File: config.mk
export PLATFORM = asap7
export DESIGN_NAME = proj_minhash_sketch_flat
export DESIGN_NICKNAME = d
export VERILOG_FILES = /design/src/rtl/proj_minhash_sketch_if.sv /design/src/rtl/proj_minhash_sketch.sv /design/src/flat_wrapper.sv
export SDC_FILE = /design/constraint.sdc
export NUM_CORES = 2
export LEC_CHECK = 0
export BUFFER_PORTS_ARGS = -buffer_cell BUFx3_ASAP7_75t_R
export CAP_MARGIN = 5
export CORE_MARGIN = 1
export CORE_UTILIZATION = 50
export CORNER = BC
export CTS_BUF_LIST = BUFx4_ASAP7_75t_R
export DETAILED_ROUTE_END_ITERATION = 16
export GPL_TIMING_DRIVEN = 0
export HOLD_SLACK_MARGIN = 8.0
export PLACE_DENSITY = 0.74
export SLEW_MARGIN = 10
export SYNTH_ARGS = -nofsm -noshare
export SYNTH_HDL_FRONTEND = slang
export SYNTH_SLANG_ARGS = --single-unit
File: constraint.sdc
# times in ps, capacitances in fF
create_clock -name clk -period 1490 [get_ports clk]
set_clock_uncertainty 5 [all_clocks]
set_input_delay 447 -clock clk [delete_from_list [all_inputs] [get_ports clk]]
set_output_delay 447 -clock clk [all_outputs]
set_load 1 [all_outputs]
File: src/rtl/proj_minhash_sketch_if.sv
// proj_minhash_sketch_if
//   Stream bundle for the MinHash sketcher.
//   Input side : in_valid/in_ready handshake carrying one base (in_data) and
//                an end-of-fragment flag (in_last).
//   Output side: out_valid/out_ready handshake carrying one sketch entry
//                (out_sig, out_idx, out_chan) and an end-of-sketch flag (out_last).
//   master: the traffic source/sink around the sketcher; slave: the sketcher.
interface proj_minhash_sketch_if #(
  parameter int unsigned BASE_LEN = 2,
  parameter int unsigned SIG_LEN  = 32,
  parameter int unsigned IDX_LEN  = 10,
  parameter int unsigned CHAN_LEN = 2
);
  logic                in_valid;
  logic                in_ready;
  logic [BASE_LEN-1:0] in_data;
  logic                in_last;
  logic                out_valid;
  logic                out_ready;
  logic [SIG_LEN-1:0]  out_sig;
  logic [IDX_LEN-1:0]  out_idx;
  logic [CHAN_LEN-1:0] out_chan;
  logic                out_last;

  modport master (
    output in_valid, in_data, in_last, out_ready,
    input  in_ready, out_valid, out_sig, out_idx, out_chan, out_last
  );

  modport slave (
    input  in_valid, in_data, in_last, out_ready,
    output in_ready, out_valid, out_sig, out_idx, out_chan, out_last
  );
endinterface

File: src/rtl/proj_minhash_sketch.sv
// proj_minhash_sketch
//   Streaming multi-hash MinHash sketcher. Bases shift into a rolling k-mer
//   register; every complete k-mer is hashed by NUM_HASH seeded channels
//   (registered hash stage), and each channel keeps its minimum signature and
//   the start index of the k-mer that produced it. At fragment end (in_last or
//   FRAG_MAX bases) the NUM_HASH-entry sketch is drained in channel order.
// Ports
//   clk, rst_n : clock, synchronous active-low reset
//   sk (slave) : in_valid/in_ready/in_data/in_last base stream,
//                out_valid/out_ready/out_sig/out_idx/out_chan/out_last sketch stream
// Configuration
//   SKETCH_CANONICAL_EN : when defined, key = min(forward k-mer, reverse complement);
//                         otherwise the forward k-mer alone is hashed.
module proj_minhash_sketch #(
  parameter int unsigned BASE_LEN = 2,
  parameter int unsigned KMER_LEN = 16,
  parameter int unsigned SIG_LEN  = 32,
  parameter int unsigned NUM_HASH = 4,
  parameter int unsigned FRAG_MAX = 1024,
  parameter logic [31:0] SEED     = 32'h12345678,
  localparam int unsigned IDX_LEN  = $clog2(FRAG_MAX),
  localparam int unsigned CHAN_LEN = (NUM_HASH > 1) ? $clog2(NUM_HASH) : 1
) (
  input logic                 clk,
  input logic                 rst_n,
  proj_minhash_sketch_if.slave sk
);
  localparam int unsigned KW      = KMER_LEN * BASE_LEN;
  localparam int unsigned CNT_LEN = $clog2(FRAG_MAX + 1);
  localparam logic [SIG_LEN-1:0] MULT = SIG_LEN'(32'h2545F491);

  typedef enum logic [1:0] {ACC, FLUSH, DRAIN} state_t;

  state_t              state, state_next;
  logic [KW-1:0]       kmer, kmer_next;
  logic [CNT_LEN-1:0]  count, count_next;
  logic                accept, kvalid, frag_end, drain_hs, drain_done;
  logic [IDX_LEN-1:0]  kidx;
  logic [SIG_LEN-1:0]  key;
  logic [SIG_LEN-1:0]  hash    [NUM_HASH];
  logic                st_valid;
  logic [IDX_LEN-1:0]  st_idx;
  logic [SIG_LEN-1:0]  st_sig  [NUM_HASH];
  logic [SIG_LEN-1:0]  min_sig [NUM_HASH];
  logic [IDX_LEN-1:0]  min_idx [NUM_HASH];
  logic [CHAN_LEN-1:0] chan;

  assign accept     = sk.in_valid && (state == ACC);
  assign kmer_next  = {kmer[KW-BASE_LEN-1:0], sk.in_data};
  assign count_next = count + CNT_LEN'(1);
  assign kvalid     = count_next >= CNT_LEN'(KMER_LEN);
  assign kidx       = IDX_LEN'(count_next - CNT_LEN'(KMER_LEN));
  // Reaching FRAG_MAX bases ends the fragment even without in_last.
  assign frag_end   = sk.in_last || (count_next == CNT_LEN'(FRAG_MAX));
  assign drain_hs   = (state == DRAIN) && sk.out_ready;
  assign drain_done = drain_hs && (chan == CHAN_LEN'(NUM_HASH - 1));

`ifdef SKETCH_CANONICAL_EN
  // Reverse complement: complement of the newest base enters at the MSB end.
  logic [KW-1:0] rc, rc_next;
  assign rc_next = {~sk.in_data, rc[KW-1:BASE_LEN]};
  assign key     = (kmer_next < rc_next) ? SIG_LEN'(kmer_next) : SIG_LEN'(rc_next);
`else
  assign key = SIG_LEN'(kmer_next);
`endif

  always_comb begin
    for (int unsigned c = 0; c < NUM_HASH; c++) begin
      hash[c] = (key ^ SIG_LEN'(SEED + 32'(c) * 32'h9E3779B9)) * MULT;
    end
  end

  always_comb begin
    state_next   = state;
    sk.in_ready  = 1'b0;
    sk.out_valid = 1'b0;
    sk.out_last  = 1'b0;
    case (state)
      ACC: begin
        sk.in_ready = 1'b1;
        if (accept && frag_end) state_next = FLUSH;
      end
      // One cycle for the final k-mer's hash to reach the min compare.
      FLUSH: state_next = DRAIN;
      DRAIN: begin
        sk.out_valid = 1'b1;
        sk.out_last  = (chan == CHAN_LEN'(NUM_HASH - 1));
        if (drain_done) state_next = ACC;
      end
      default: state_next = ACC;
    endcase
  end

  assign sk.out_sig  = min_sig[chan];
  assign sk.out_idx  = min_idx[chan];
  assign sk.out_chan = chan;

  always_ff @(posedge clk) begin
    if (!rst_n) begin
      state    <= ACC;
      kmer     <= '0;
      count    <= '0;
      st_valid <= 1'b0;
      st_idx   <= '0;
      chan     <= '0;
      for (int unsigned c = 0; c < NUM_HASH; c++) begin
        st_sig[c]  <= '0;
        min_sig[c] <= '1;
        min_idx[c] <= '1;
      end
`ifdef SKETCH_CANONICAL_EN
      rc <= '0;
`endif
    end else begin
      state    <= state_next;
      st_valid <= accept && kvalid;
      if (accept) begin
        kmer   <= kmer_next;
        count  <= count_next;
        st_idx <= kidx;
        for (int unsigned c = 0; c < NUM_HASH; c++) st_sig[c] <= hash[c];
`ifdef SKETCH_CANONICAL_EN
        rc <= rc_next;
`endif
      end
      // Strict compare: ties keep the earlier k-mer's index.
      for (int unsigned c = 0; c < NUM_HASH; c++) begin
        if (st_valid && (st_sig[c] < min_sig[c])) begin
          min_sig[c] <= st_sig[c];
          min_idx[c] <= st_idx;
        end
      end
      if (drain_hs) begin
        if (drain_done) begin
          chan  <= '0;
          kmer  <= '0;
          count <= '0;
          for (int unsigned c = 0; c < NUM_HASH; c++) begin
            min_sig[c] <= '1;
            min_idx[c] <= '1;
          end
`ifdef SKETCH_CANONICAL_EN
          rc <= '0;
`endif
        end else begin
          chan <= chan + CHAN_LEN'(1);
        end
      end
    end
  end
endmodule

File: src/flat_wrapper.sv
// flat-port wrapper written by rule: the top's interface ports become plain ports
module proj_minhash_sketch_flat 
#(
  parameter int unsigned BASE_LEN = 2,
  parameter int unsigned KMER_LEN = 16,
  parameter int unsigned SIG_LEN  = 32,
  parameter int unsigned NUM_HASH = 4,
  parameter int unsigned FRAG_MAX = 1024,
  parameter logic [31:0] SEED     = 32'h12345678,
  localparam int unsigned IDX_LEN  = $clog2(FRAG_MAX),
  localparam int unsigned CHAN_LEN = (NUM_HASH > 1) ? $clog2(NUM_HASH) : 1
)
  (clk, rst_n, sk_in_valid, sk_in_data, sk_in_last, sk_out_ready, sk_in_ready, sk_out_valid, sk_out_sig, sk_out_idx, sk_out_chan, sk_out_last);
  proj_minhash_sketch_if #(.BASE_LEN(BASE_LEN), .SIG_LEN(SIG_LEN), .IDX_LEN(10), .CHAN_LEN(2)) sk_i ();
  input logic clk;
  input logic rst_n;
  input wire logic [$bits(sk_i.in_valid)-1:0] sk_in_valid;
  input wire logic [$bits(sk_i.in_data)-1:0] sk_in_data;
  input wire logic [$bits(sk_i.in_last)-1:0] sk_in_last;
  input wire logic [$bits(sk_i.out_ready)-1:0] sk_out_ready;
  output wire logic [$bits(sk_i.in_ready)-1:0] sk_in_ready;
  output wire logic [$bits(sk_i.out_valid)-1:0] sk_out_valid;
  output wire logic [$bits(sk_i.out_sig)-1:0] sk_out_sig;
  output wire logic [$bits(sk_i.out_idx)-1:0] sk_out_idx;
  output wire logic [$bits(sk_i.out_chan)-1:0] sk_out_chan;
  output wire logic [$bits(sk_i.out_last)-1:0] sk_out_last;
  assign sk_i.in_valid = sk_in_valid;
  assign sk_i.in_data = sk_in_data;
  assign sk_i.in_last = sk_in_last;
  assign sk_i.out_ready = sk_out_ready;
  assign sk_in_ready = sk_i.in_ready;
  assign sk_out_valid = sk_i.out_valid;
  assign sk_out_sig = sk_i.out_sig;
  assign sk_out_idx = sk_i.out_idx;
  assign sk_out_chan = sk_i.out_chan;
  assign sk_out_last = sk_i.out_last;
  proj_minhash_sketch #(.BASE_LEN(BASE_LEN), .KMER_LEN(KMER_LEN), .SIG_LEN(SIG_LEN), .NUM_HASH(NUM_HASH), .FRAG_MAX(FRAG_MAX), .SEED(SEED)) u_core (.clk(clk), .rst_n(rst_n), .sk(sk_i));
endmodule
# --- Word level (Yosys, flattened, before mapping) ---
# Memory sizes are Yosys's and may differ from the RTL's. A register that Yosys moved wholly into a read port is not among the register bits.
# Index checks and enable logic that the tools add are counted.
totals:
  regBits: 58
  ram_bits: 296
  out_inout_bits: 47
  word_cells: 120
  n_memories: 3
op_classes:
  add_sub_neg: 3
  multipliers: 4
  magnitude_cmp: 5
  n_eq_ne: 6
  muxes: 57
  n_bitwise: 24
  n_reduce_logical: 12
mem_list:
  columns: ["memory", "depth", "word_bits", "rd", "rd_clocked_by_memory_dff", "write_ports", "line_no", "source"]
  rows:
  - ["u_core.min_sig", 4, 32, 5, 1, 4, "proj_minhash_sketch.sv:44", "logic [SIG_LEN-1:0] min_sig [NUM_HASH];"]
  - ["u_core.st_sig", 4, 32, 4, 0, 4, "proj_minhash_sketch.sv:43", "logic [SIG_LEN-1:0] st_sig [NUM_HASH];"]
  - ["u_core.min_idx", 4, 10, 1, 1, 4, "proj_minhash_sketch.sv:45", "logic [IDX_LEN-1:0] min_idx [NUM_HASH];"]
ops:
  columns: ["cell", "n"]
  rows:
  - ["32-bit two-way mux", 15]
  - ["32-bit less-than comparator", 4]
  - ["32-bit by 30-bit multiplier with 32-bit output, second input constant", 4]
  - ["10-bit two-way mux", 8]
  - ["11-bit two-way mux", 3]
  - ["1-bit two-way mux", 23]
  - ["1-bit OR", 20]
  - ["18-bit inverter", 1]
  - ["16-bit inverter", 1]
  - ["2-bit two-way mux", 7]
  - ["14-bit inverter", 1]
  - ["13-bit inverter", 1]
  - ["11-bit by 1-bit adder with 11-bit output, second input constant", 1]
  - ["11-bit equality test, second input constant", 1]
  - ["11-bit by 5-bit >= comparator with 1-bit output, second input constant", 1]
  - ["10-bit by 5-bit subtractor with 10-bit output, second input constant", 1]
  - ["1-bit logical AND", 9]
  - ["2-bit one-hot mux with 3 select lines", 1]
  - ["2-bit equality test, second input constant", 2]
  - ["2-bit by 1-bit adder with 2-bit output, second input constant", 1]
  - ["2-bit by 1-bit equality test with 1-bit output, second input constant", 1]
  - ["2-bit logical NOT", 1]
  - ["2-bit by 1-bit inequality test with 1-bit output, second input constant", 1]
  - ["2-bit inequality test, second input constant", 1]
  - ["other kinds (2)", 2]

# --- Depth between registers and ports, before layout ---
logic_depth:
  word_depth: 8
  mapped_depth: 28
  ltp_nobuf: 24

# --- Worst setup path after synthesis ---
# Ideal clock, no wire load.
synth_timing:
  kind: "input -> register"
  from: "in sk_in_data[1]"
  to: "mem u_core.st_sig[2][31]"
  setup_ps: 15.2
  arrival_ps: 1104.0
  required_time_ps: 1469.8
  path_slack_ps: 365.8
  stages: 23
  path_buffers: 5
  cell_sequence: "BUFx2 -> BUFx2 -> BUFx2 -> BUFx2 -> BUFx2 -> OR2x2 -> FAx1 -> XNOR2x2 -> XOR2x2 -> XNOR2x2 -> FAx1 -> FAx1 -> XNOR2x2 -> XNOR2x2 -> OA211x2 -> AND2x2 -> AO221x1 -> AO21x2 -> AO221x1 -> AO32x1 -> OA211x2 -> NOR3x1 -> OA31x2"
synth_rtl:
  columns: ["item", "line_no", "source"]
  rows:
  - ["from (decl)", "flat_wrapper.sv:18", "input wire logic [$bits(sk_i.in_data)-1:0] sk_in_data;"]
  - ["to (decl)", "proj_minhash_sketch.sv:43", null]

==> metrics.md <==
| Metric | Value |
|---|---|
| Die area | around 0.0013 sq mm |
| Simple-Gate Fraction of Synth Area | around 16% |
| Hold-fix buffers at CTS | 0 |
| M4 routed WL | around 2800 um |
| Area of the multi-input gates | 450 sq um |
| GRT Residual Overflow | 0 |
| Placed cell areas | between 600 and 700 sq um |
| Worst Max-Slew Pin Slew | 196 ps |
| # DRC | 0 |
| Slew margin rel. | 38.8% |
| Largest family of logic cells by synthesized area | adder cells |
| Cells resized by post-CTS repair | 0 |
| Clk sinks | about 340 |
| Setup CP Type | in2reg |
| M3 wire length | about 8000 um |
| I/O pin total | 54 |
| Largest net degree at the start of global routing | 19 |
| Core area | ~0.0012 sq mm |
| Via count | roughly 43000 |
| Tmin final | ~1200 ps |
| Synthesized instance count | roughly 4800 |
| Clock-pin slew on the worst setup and hold paths | between 10 and 15 ps |
| Share of cells above drive strength 1 | a little under two fifths |
| R2r setup slk | approximately 430 ps |
| Post-synthesis sequential element count | ~340 |
| Area share of the largest cell type after synthesis | 17.7% |
| Worst setup SP type | input pin |
| Worst-Skew Late Latency | about 86 ps |
| R2R Path Start | u_core.kmer[3] |
| Synth async-reset ratio | 0% |
| Fillers | approximately 6100 |
| Dominant synthesized flop cell | DFFHQNx1 |
| Reg-to-reg critical path endpoint | u_core.st_sig[2][31] |
| Post-layout instance count excluding filler cells | 5259 |
| XOR/XNOR Fraction of Synth Area | just under 20% |
| Chip width | between 30 and 40 um |
| Clk root buf | BUFx4 |
| DR pass1 iterations | 4 |
| Status | finished, final reports clean |
| Adder-Cell Fraction of Synth Area | between 20% and 30% |
| R2r worst-path depth | 24 |
| Worst path slowest cell | FAx1 |
| Routed wire length | between 15000 and 20000 um |
| Max_cap viols | 0 |
| Worst EP required | approximately 1600 ps |
| Max Root-Sink Buffers | 3 |
| Port Buf Inserts | between 50 and 60 |
| # placed instances | roughly 5200 |
| CP arrival | about 1300 ps |
| Via-per-instance ratio | between 8 and 9 |
| Post-route design area | about 630 sq um |
| Max incr delay on CP | 91 ps |
| Synthesized cell area | about 600 sq um |
| # diodes | 0 |
| Post-synth cell types | 46 |
| Synth area leaders | FAx1 (18%), DFFHQNx1 (17%), XNOR2x2 (14%) |
| RD Place Congestion | approximately 0.68 |
| Syn Nets | about 5300 |
| Sequential cell area | roughly 100 sq um |
| Endpoints failing setup | 0 |
| First-pass GRT wire length | about 24000 um |
| Wire length per cell | about 3.1 um |
| Die span in y | between 30 and 40 um |
| Final TNS setup | 0 ps |
| Worst min-delay path class | reg2reg |
| Register area share after synthesis | ~17% |
| Dominant cell type by area after synthesis | FAx1 |
| Initial core utilization | 50.3% |
| Total CTS buffers | 60 |
| Number of setup buffers added after CTS | 0 |
| Worst-path cell chain | BUFx3 -> BUFx2 -> BUFx2 -> BUFx2 -> BUFx2 -> BUFx2 -> OR2x2 -> FAx1 -> XNOR2x2 -> XOR2x2 -> XNOR2x2 -> FAx1 -> FAx1 -> XNOR2x2 -> XNOR2x2 -> OA211x2 -> AND2x2 -> AO221x1 -> AO21x2 -> AO221x1 -> AO32x1 -> OA211x2 -> NOR3x1 -> OA31x2 |
| CP Max Fanout | 10 |
| Syn Area/Cell | between 0.1 and 0.15 sq um |
| Gr usage total | roughly 14% |
| Most common cell on crit path | BUFx2 |
| CP endpoint | u_core.st_sig[2][31] |
| Most common cell after layout, fill and taps aside | INVx1 |
| Commonest non-fill, non-tap cells in the layout | INVx1 (816), XNOR2x2 (531), FAx1 (523), DFFHQNx1 (343), NAND2x1 (261) |
| CP Capture Type | register |
| YS warnings | 1 |
| M2 WL | 5050 um |
| Crit path from | sk_in_data[1] |
| Routed Antenna Nets | 0 |
| Initial DRC count | 1256 |
| Vias in the first global route | 38000 |
| Area Growth Syn to Fin | 3.99% |
| Row Count | between 100 and 150 |
| Nets | about 5400 |
| Final hold violations | 0 |
| HPWL after detailed placement | ~14000 um |
| Htree depth | 2 |
| CTS tree | built |
| Ratio of final minimum period to clock period | approximately 80% |
| Unrepaired setup endpoints after global routing | false |
| Complex-gate fraction of the synthesized area | between 10% and 20% |
| Final Slew Violations | 0 |
| F_max | ~0.84 GHz |
-- cells in the mapped netlist (9+ instances only) --
master and number:
NOR2x1 195, OAI21x1 28, AO22x1 72, AND2x2 217, OA21x2 81, OA22x2 17, AO221x1 29, OR3x1 100
OAI22x1 21, XOR2x2 199, XNOR2x2 531, FAx1 523, AND3x1 141, BUFx2 214, AO32x1 16, OA211x2 165
NAND2x1 261, OR4x1 13, NOR3x1 9, XNOR2x1 9, INVx1 816, OR2x2 131, MAJx2 124, AOI22x1 142
AO21x1 217, DFFHQNx1 343, AOI21x1 93, AND4x1 11
-- final cells by class --
type	count	share of cell area, %
Buffer	221	2.60
Clock inverter	20	0.247
Inverter	817	5.71
Multi-Input combinational cell	3401	71.9
Tap cell	321	1.50
Timing Repair Buffer	53	0.741
Clock buffer	83	1.35
Sequential cell	343	16.0
-- cell families after synthesis --
| family | count (synthesis) |
|---|---|
| flops | 343 |
| fa+ha+maj | 647 |
| simple gates | 1097 |
| xor+xnor | 739 |
| compound gates | 918 |
| buf+inv | 1038 |
-- flip-flops by register name, indices dropped and copies added, names as in the netlist, named ones only --
register and count:
u_core.sk.out_chan 2, u_core.st_sig 117, u_core.st_valid 1, u_core.min_sig 128
u_core.count 11, u_core.state 2, u_core.kmer 30, u_core.st_idx 10
u_core.min_idx 40
-- worst min path at each step --
stage	slack, ps	cells after the start	to	start
after global placement	30	1	u_core.min_sig[0][16]	u_core.st_sig[0][16]
after CTS	25	1	u_core.min_sig[2][28]	u_core.st_sig[2][28]
after floorplan	29	1	u_core.min_sig[0][12]	u_core.st_sig[0][12]
final	27	1	u_core.min_sig[1][13]	u_core.st_sig[1][13]
after global routing	28	1	u_core.min_sig[2][28]	u_core.st_sig[2][28]
after detailed placement	30	1	u_core.min_sig[0][7]	u_core.st_sig[0][7]
-- worst max-delay path: cells and delay by family --
kind | cells | cell delay, ps
buffers and inverters | 6 | 196
adder cells (fa/ha/maj) | 3 | 195
AO/OA/AOI/OAI | 7 | 193
XOR/XNOR | 5 | 150
AND/OR/NAND/NOR | 3 | 54
-- per-layer routing --
metal / vias to the layer above / share of wire [%] / global-route usage [%]
M1: 14400 / - / -
M2: 24400 / 31 / 32.5
M3: 3834 / 48 / 29.3
M4: 412 / 17 / 5.05
M5: 18 / 4.0 / 3.69
M6: 6 / 0.15 / 0.0412
M7: - / 0.073 / 0.0779
-- per-stage QoR --
step	utilization, %	hold WS (ps)	setup WS (ps)
6_report	52.3	26.8	300
3_5_place_dp	51.5	29.8	226
4_1_cts	52.3	25.4	317
5_1_grt	52.3	27.8	301
3_3_place_gp	51.5	29.6	226
2_1_floorplan	-	29.3	366
Power is left out: the tool's default activity adds up to more than one toggle a clock period on the data nets, which glitch-free logic cannot reach.
